### config.mk
export PLATFORM = asap7
export DESIGN_NAME = gtech_scan_unload
export DESIGN_NICKNAME = d
export VERILOG_FILES = /design/src/rtl/gtech_scan_unload_pkg.sv /design/src/rtl/gtech_unload_shreg.sv /design/src/rtl/gtech_scan_unload.sv
export SDC_FILE = /design/constraint.sdc
export NUM_CORES = 1
export LEC_CHECK = 0
export BUFFER_PORTS_ARGS = -buffer_cell BUFx2_ASAP7_75t_R
export CAP_MARGIN = 0
export CORE_MARGIN = 1.5
export CORE_UTILIZATION = 54
export CORNER = BC
export CTS_BUF_LIST = BUFx16f_ASAP7_75t_R
export CTS_CLUSTER_SIZE = 30
export DETAILED_ROUTE_END_ITERATION = 8
export PLACE_DENSITY = 0.77
export SYNTH_ARGS = -nofsm -noshare
export SYNTH_HDL_FRONTEND = slang
export SYNTH_SLANG_ARGS = --single-unit
export TNS_END_PERCENT = 5
### constraint.sdc
# times in ps, capacitances in fF
create_clock -name CP -period 207 [get_ports CP]
set_input_delay 62.1 -clock CP [delete_from_list [all_inputs] [get_ports CP]]
set_output_delay 62.1 -clock CP [all_outputs]
set_load 1 [all_outputs]
### src/rtl/gtech_scan_unload_pkg.sv
// rtl/gtech_scan_unload_pkg.sv - shared types, constants and helpers for the scan-unload block
package gtech_scan_unload_pkg;

    typedef enum logic [1:0] {
        ST_IDLE  = 2'd0,
        ST_SHIFT = 2'd1,
        ST_DONE  = 2'd2
    } state_t;

    // Idle and vacated shift-register positions read as set-type flops.
    localparam logic FILL_BIT = 1'b1;

    // Bit count must reach WIDTH (parity slot) without wrapping.
    function automatic int cnt_width(input int width);
        return $clog2(width + 2);
    endfunction

endpackage

### src/rtl/gtech_unload_shreg.sv
// rtl/gtech_unload_shreg.sv - preset-to-ones shift register with parallel load and selectable output end
module gtech_unload_shreg
    import gtech_scan_unload_pkg::*;
#(
    parameter int WIDTH     = 8,
    parameter int MSB_FIRST = 0
) (
    input  logic             clk,
    input  logic             rst,
    input  logic             load,
    input  logic             shift,
    input  logic             preset,
    input  logic [WIDTH-1:0] d,
    output logic             so
);

    logic [WIDTH-1:0] sreg_q;
    logic [WIDTH-1:0] sreg_d;
    logic [WIDTH-1:0] sreg_shifted;

    // A single-bit register has nothing to move in; it simply refills.
    if (WIDTH == 1) begin : g_w1
        assign sreg_shifted = {WIDTH{FILL_BIT}};
    end else if (MSB_FIRST != 0) begin : g_msb
        assign sreg_shifted = {sreg_q[WIDTH-2:0], FILL_BIT};
    end else begin : g_lsb
        assign sreg_shifted = {FILL_BIT, sreg_q[WIDTH-1:1]};
    end

    // Next-value select: preset beats load beats shift.
    always_comb begin
        sreg_d = sreg_q;
        if (preset) begin
            sreg_d = {WIDTH{FILL_BIT}};
        end else if (load) begin
            sreg_d = d;
        end else if (shift) begin
            sreg_d = sreg_shifted;
        end
    end

    // Storage register, asynchronously preset to all ones.
    always_ff @(posedge clk or posedge rst) begin
        if (rst) begin
            sreg_q <= {WIDTH{FILL_BIT}};
        end else begin
            sreg_q <= sreg_d;
        end
    end

    assign so = (MSB_FIRST != 0) ? sreg_q[WIDTH-1] : sreg_q[0];

endmodule

### src/rtl/gtech_scan_unload.sv
// rtl/gtech_scan_unload.sv - capture-and-serialise unload of a flop bank; GTECH_SCAN_UNLOAD_PARITY_EN appends even parity
module gtech_scan_unload
    import gtech_scan_unload_pkg::*;
#(
    parameter int WIDTH     = 8,
    parameter int MSB_FIRST = 0
) (
    input  logic             CP,
    input  logic             RST,
    input  logic [WIDTH-1:0] D,
    input  logic             CAP,
    input  logic             ABORT,
    output logic             SO,
    output logic             SO_VALID,
    input  logic             SO_READY,
    output logic             SO_LAST,
    output logic             BUSY,
    output logic             DONE_P,
    output logic             CAP_ERR
);

    localparam int CW = cnt_width(WIDTH);
`ifdef GTECH_SCAN_UNLOAD_PARITY_EN
    localparam int FRAME_LEN = WIDTH + 1;
`else
    localparam int FRAME_LEN = WIDTH;
`endif
    localparam logic [CW-1:0] LAST_IDX = CW'(FRAME_LEN - 1);

    state_t          state_q, state_d;
    logic [CW-1:0]   count_q, count_d;
    logic            cap_err_q, cap_err_d;
    logic            sh_load, sh_shift, sh_preset, sh_so;
    logic            in_shift, xfer, last_bit;

    assign in_shift = (state_q == ST_SHIFT);
    assign xfer     = in_shift && SO_READY;
    assign last_bit = in_shift && (count_q == LAST_IDX);

    gtech_unload_shreg #(
        .WIDTH     (WIDTH),
        .MSB_FIRST (MSB_FIRST)
    ) u_shreg (
        .clk    (CP),
        .rst    (RST),
        .load   (sh_load),
        .shift  (sh_shift),
        .preset (sh_preset),
        .d      (D),
        .so     (sh_so)
    );

    // FSM next state, bit counter and shift-register controls.
    always_comb begin
        state_d   = state_q;
        count_d   = count_q;
        sh_load   = 1'b0;
        sh_shift  = 1'b0;
        sh_preset = 1'b0;
        cap_err_d = CAP && (state_q != ST_IDLE);
        case (state_q)
            ST_IDLE: begin
                if (CAP) begin
                    sh_load = 1'b1;
                    count_d = '0;
                    state_d = ST_SHIFT;
                end
            end
            ST_SHIFT: begin
                // Cancel wins over a transfer on the same edge.
                if (ABORT) begin
                    sh_preset = 1'b1;
                    count_d   = '0;
                    state_d   = ST_IDLE;
                end else if (xfer) begin
                    sh_shift = 1'b1;
                    count_d  = count_q + CW'(1);
                    if (last_bit) begin
                        state_d = ST_DONE;
                    end
                end
            end
            ST_DONE: begin
                count_d = '0;
                state_d = ST_IDLE;
            end
            default: begin
                sh_preset = 1'b1;
                count_d   = '0;
                state_d   = ST_IDLE;
            end
        endcase
    end

    // State, counter and error-pulse registers.
    always_ff @(posedge CP or posedge RST) begin
        if (RST) begin
            state_q   <= ST_IDLE;
            count_q   <= '0;
            cap_err_q <= 1'b0;
        end else begin
            state_q   <= state_d;
            count_q   <= count_d;
            cap_err_q <= cap_err_d;
        end
    end

`ifdef GTECH_SCAN_UNLOAD_PARITY_EN
    logic parity_q, parity_d;

    // Even parity of the captured word, latched alongside the data.
    always_comb begin
        parity_d = parity_q;
        if ((state_q == ST_IDLE) && CAP) begin
            parity_d = ^D;
        end
    end

    // Parity storage.
    always_ff @(posedge CP or posedge RST) begin
        if (RST) begin
            parity_q <= FILL_BIT;
        end else begin
            parity_q <= parity_d;
        end
    end

    // The data bits are exhausted once the count reaches WIDTH.
    assign SO = (in_shift && (count_q == CW'(WIDTH))) ? parity_q : sh_so;
`else
    assign SO = sh_so;
`endif

    assign SO_VALID = in_shift;
    assign SO_LAST  = last_bit;
    assign BUSY     = (state_q != ST_IDLE);
    assign DONE_P   = (state_q == ST_DONE);
    assign CAP_ERR  = cap_err_q;

endmodule

After elaboration in Yosys (flattened, before gate mapping)
Cells that the tools add are included.
{"block": "op_classes", "n_addsub": 1, "eq_ne": 6, "n_mux": 19, "reduce_logical": 9}
{"cell": "$mux W8", "n": 3}
{"cell": "$mux W4", "n": 3}
{"cell": "$mux W2", "n": 4}
{"cell": "$pmux W4 S2", "n": 1}
{"cell": "$mux W1", "n": 6}
{"cell": "$add A4 B1 Y4 const B", "n": 1}
{"cell": "$eq A4 B3 Y1 const B", "n": 1}
{"cell": "$pmux W2 S2", "n": 1}
{"cell": "$logic_and A1 B1 Y1", "n": 3}
{"cell": "$ne A3 B2 Y1 const B", "n": 1}
{"cell": "$ne A3 B3 Y1 const B", "n": 1}
{"cell": "$reduce_and A3 Y1", "n": 1}
{"cell": "$reduce_bool A3 Y1", "n": 1}
{"cell": "$eq A2 B1 Y1 const B", "n": 1}
{"cell": "$eq A2 B2 Y1 const B", "n": 1}
{"cell": "$logic_not A2 Y1", "n": 1}
{"cell": "$ne A2 B2 Y1 const B", "n": 1}
{"cell": "$pmux W1 S2", "n": 1}
{"cell": "$reduce_and A2 Y1", "n": 1}
{"cell": "$reduce_bool A2 Y1", "n": 1}
{"cell": "$reduce_or A2 Y1", "n": 1}
{"block": "totals", "register_bits": 15, "in_bits": 13, "out_inout_bits": 6, "word_cells": 39}

Logic depth before layout (Yosys ltp)
{"block": "depth", "ltp_word": 8, "mapped_depth": 7, "mapped_depth_nobuf": 4}

Cells and area by module
Synthesis repeated with hierarchy kept, for this count alone.
{"block": "hier_totals", "hier_cells": 97, "area_unflattened_um2": 13.545}
{"module": "gtech_unload_shreg", "instances": 1, "cells_each": 50, "area_each_um2": 7.028}
{"module": "gtech_scan_unload", "instances": 1, "cells_each": 47, "area_each_um2": 6.517}

Worst setup path after synthesis
Ideal clock, no wire load.
{"block": "synth_timing", "path_kind": "flip-flop to output port", "start": "register count_q[1]", "end": "output port SO_LAST", "t_arrival_ps": 114.7, "t_required_ps": 144.9, "setup_slack_ps": 30.2, "stages_incl_launch_ff": 5, "path_buffers": 0, "path_cell_list": "DFFASRHQNx1 OR2x2 OR3x1 INVx1 AND2x2"}
{"block": "synth_via", "elab_chain_len": 2}
{"item": "start, declared", "line": "gtech_scan_unload.sv:31", "rtl": "logic [CW-1:0] count_q, count_d;"}
{"item": "start signal, assigned", "line": "gtech_scan_unload.sv:103", "rtl": "count_q <= count_d;"}
{"item": "$eq A4 B3 Y1", "line": "gtech_scan_unload.sv:38", "rtl": "assign last_bit = in_shift && (count_q == LAST_IDX);"}
{"item": "$logic_and A1 B1 Y1", "line": "gtech_scan_unload.sv:38"}
{"item": "end, declared", "line": "gtech_scan_unload.sv:16", "rtl": "output logic SO_LAST,"}
No other way between the ends.

Worst setup path after layout
Ends and elaborated chain as after synthesis.

==> impl_metrics.py <==
metrics = {
    "cells_and_area": {
        "area_growth_pct": 33.9,
        "fin_nets": 143,
        "postLayoutCellArea_um2": 16.7,
        "multi_input_area_um2": 5.55,
        "final-seq-area_um2": 5.69,
        "fill_cells": 111,
        "drive_above_1_share": 0.364,
        "antenna_cells": 0,
    },
    "placed_design": {
        "port_buffers": 18,
        "postPlaceCellArea_um2": 15.0,
        "place_congestion": 0.490,
        "place.detailed.hpwl_um": 163,
    },
    "logic_synthesis": {
        "synth-main-ff-cell": "DFFASRHQNx1",
        "synth_most_common_cell": "DFFASRHQNx1",
        "synth_seq_cells": 15,
        "postSynthCellCount": 87,
        "synth.top_cell.area_share": 0.456,
        "ys_warn_count": 1,
        "netlist_top_cells_area": "DFFASRHQNx1 46%, AOI22x1 9.3%, OA21x2 6.5%, INVx1 4.9%, NAND2x1 4.9%",
        "synth_cell_types": 20,
        "yosys.area.top_type": "DFFASRHQNx1",
        "syn_area_um2": 12.5,
        "avgSynthCellArea_um2": 0.143,
        "ys_seq_area_frac": 0.456,
        "synthTopCellsByCount": "15 x DFFASRHQNx1, 14 x INVx1, 8 x AOI22x1, 8 x OA21x2, 7 x NAND2x1",
        "ys_async_sr_fraction": 1.00,
    },
    "floorplanning": {
        "start_util": 0.572,
        "die_h_um": 7.81,
        "rows": 17,
        "core_um2": 21.8,
        "die_x_um": 7.81,
        "dieArea_um2": 60.9,
        "ios": 19,
    },
    "drt": {
        "avgRoutedWirePerCell_um": 1.35,
        "wl_um": 220,
        "drt_iter0_drc": 14,
        "drc": 0,
        "vias_per_cell": 5.69,
        "ant_nets": 0,
        "route.m4.wl_um": 26,
        "wl_m3_um": 96,
        "via_count": 927,
        "wl_m2_um": 85,
        "dr.pass1.iters": 3,
    },
    "clock_tree": {
        "path_clk_slew_ps": 7,
        "clockRootBuffer": "BUFx16f",
        "clk_path_buf_depth": 2,
        "clock_latency_ps": 28,
        "cts_buffers": 3,
        "cts_tree": "built",
        "clock-sinks": 15,
        "htreeDepth": 1,
    },
    "worst_setup_path": {
        "cp.required_ps": 145,
        "crit_fanout": 3,
        "critPathKind": "flip-flop to output port",
        "startpoint": "count_q[1]",
        "end_kind": "output port",
        "worstSetupStartpointType": "flip-flop",
        "reg2reg_from": "state_q[1]",
        "cp.arrival_ps": 147,
    },
    "timing": {
        "tightest_slew_ps": 106,
        "max_freq_mhz": 4780,
        "grt_setup_unrepaired": "true",
        "hold_violations": 0,
        "clock_skew_ps": 1.32,
        "finalCritPeriodShare": 1.01,
        "slew_violations": 0,
        "relSlewSlack": 0.669,
        "fin_ws_ps": -2.15,
        "final-setup-viol-count": 1,
        "holdWs_ps": 38.5,
        "period_needed_ps": 209,
    },
    "job": {
        "cap_viol_max_count": 0,
    },
    "global_routing": {
        "grt_max_degree": 16,
        "grt_usage": 0.0489,
        "grt_pass1_vias": 818,
        "grt_overflow": 0,
        "grt_pass1_wl_um": 369,
    },
    "pwr": {
        "ir_drop_mv": 13.3,
        "p_per_area_mw_per_mm2": 35500,
        "design_power_total_uw": 594,
        "cellLeakagePower_nw": 9.30,
    },
    "hold_path": {
        "min_path_type": "flip-flop to flip-flop",
        "min_from": "u_shreg.sreg_q[5]",
    },
    "status": {
        "status": "finished, violations left",
        "violations": "setup timing",
    },
}
## cells in the final DEF, fill, tap and decap left out, types with 5 or more instances in the layout
cell | Yosys | routed
NAND2x1 | 7 | 7
AND2x2 | 6 | 6
INVx1 | 14 | 15
BUFx2 | 0 | 17
AO21x1 | 5 | 5
BUFx3 | 0 | 11
TIEHIx1 | 1 | 15
DFFASRHQNx1 | 15 | 15
OA21x2 | 8 | 8
AOI22x1 | 8 | 8
## metal layers
layer  up-vias  global-route usage  part of all wire
M7           -                   0                 0
M6           0                   0                 0
M5           0              0.0301             0.050
M4          14              0.0227              0.12
M3          59              0.0807              0.44
M2         490               0.110              0.39
M1         364                   -                 -
## path summary, 6_finish.rpt
check,to,slack [ps],cells past startpoint
max,SO_LAST,-2,5
min,u_shreg.sreg_q[5],38,1
max reg2reg,u_shreg.sreg_q[0],34,7
min reg2reg,u_shreg.sreg_q[5],38,1
max in group asynchronous,u_shreg.sreg_q[5],104,2
min in group asynchronous,CAP_ERR,58,2
## where the power goes
part           switching [mW]  internal [mW]  total (mW)
Sequential             0.0263          0.153       0.180
Clock                  0.0467          0.133       0.180
Combinational           0.121          0.113       0.234
## sequential cells by signal, indices dropped and copies added (netlist names)
register / cells
count_q: 4
u_shreg.sreg_q: 8
state_q: 2
CAP_ERR: 1
## metrics by stage
step | setup TNS, ps | worst slack, ps | instances | util
after floorplan | 0 | 30.2 | 101 | -
after global placement | 0 | 16.3 | 151 | 0.687
after detailed placement | 0 | 15.3 | 151 | 0.687
after CTS | -1.09 | -1.09 | 158 | 0.746
after global routing | -6.31 | -6.31 | 163 | 0.766
final | -2.15 | -2.15 | 163 | 0.766
## critical path, stage by stage (launching register included)
cell and delay [ps]:
DFFASRHQNx1 42, OR2x2 22, OR3x1 22, INVx1 7, AND2x2 14, BUFx3 12
## logic make-up after synthesis
logic type,Yosys count,synth area share
buffers and inverters,18,0.0958
AND/OR/NAND/NOR,24,0.171
AO/OA/AOI/OAI,29,0.275
flip-flops,15,0.456
other,1,0.00350
## layout make-up
type                    instances  share of cell area
multi-input cells              53               0.332
well taps                      34              0.0593
flip-flops and latches         15               0.340
clock inverters                 1             0.00262
clock buffers                   3              0.0576
tie cells                      15              0.0393
repair buffers                 28               0.132
inverters                      14              0.0366
## repair_timing
action / in CTS / in global routing
gates resized for setup: 1 / 0
setup buffers: 3 / 5
hold buffers: 0 / 0
pin swaps: 2 / 1
endpoints found under the setup margin: 1 / 1
Power figures use the tool's default switching activity.
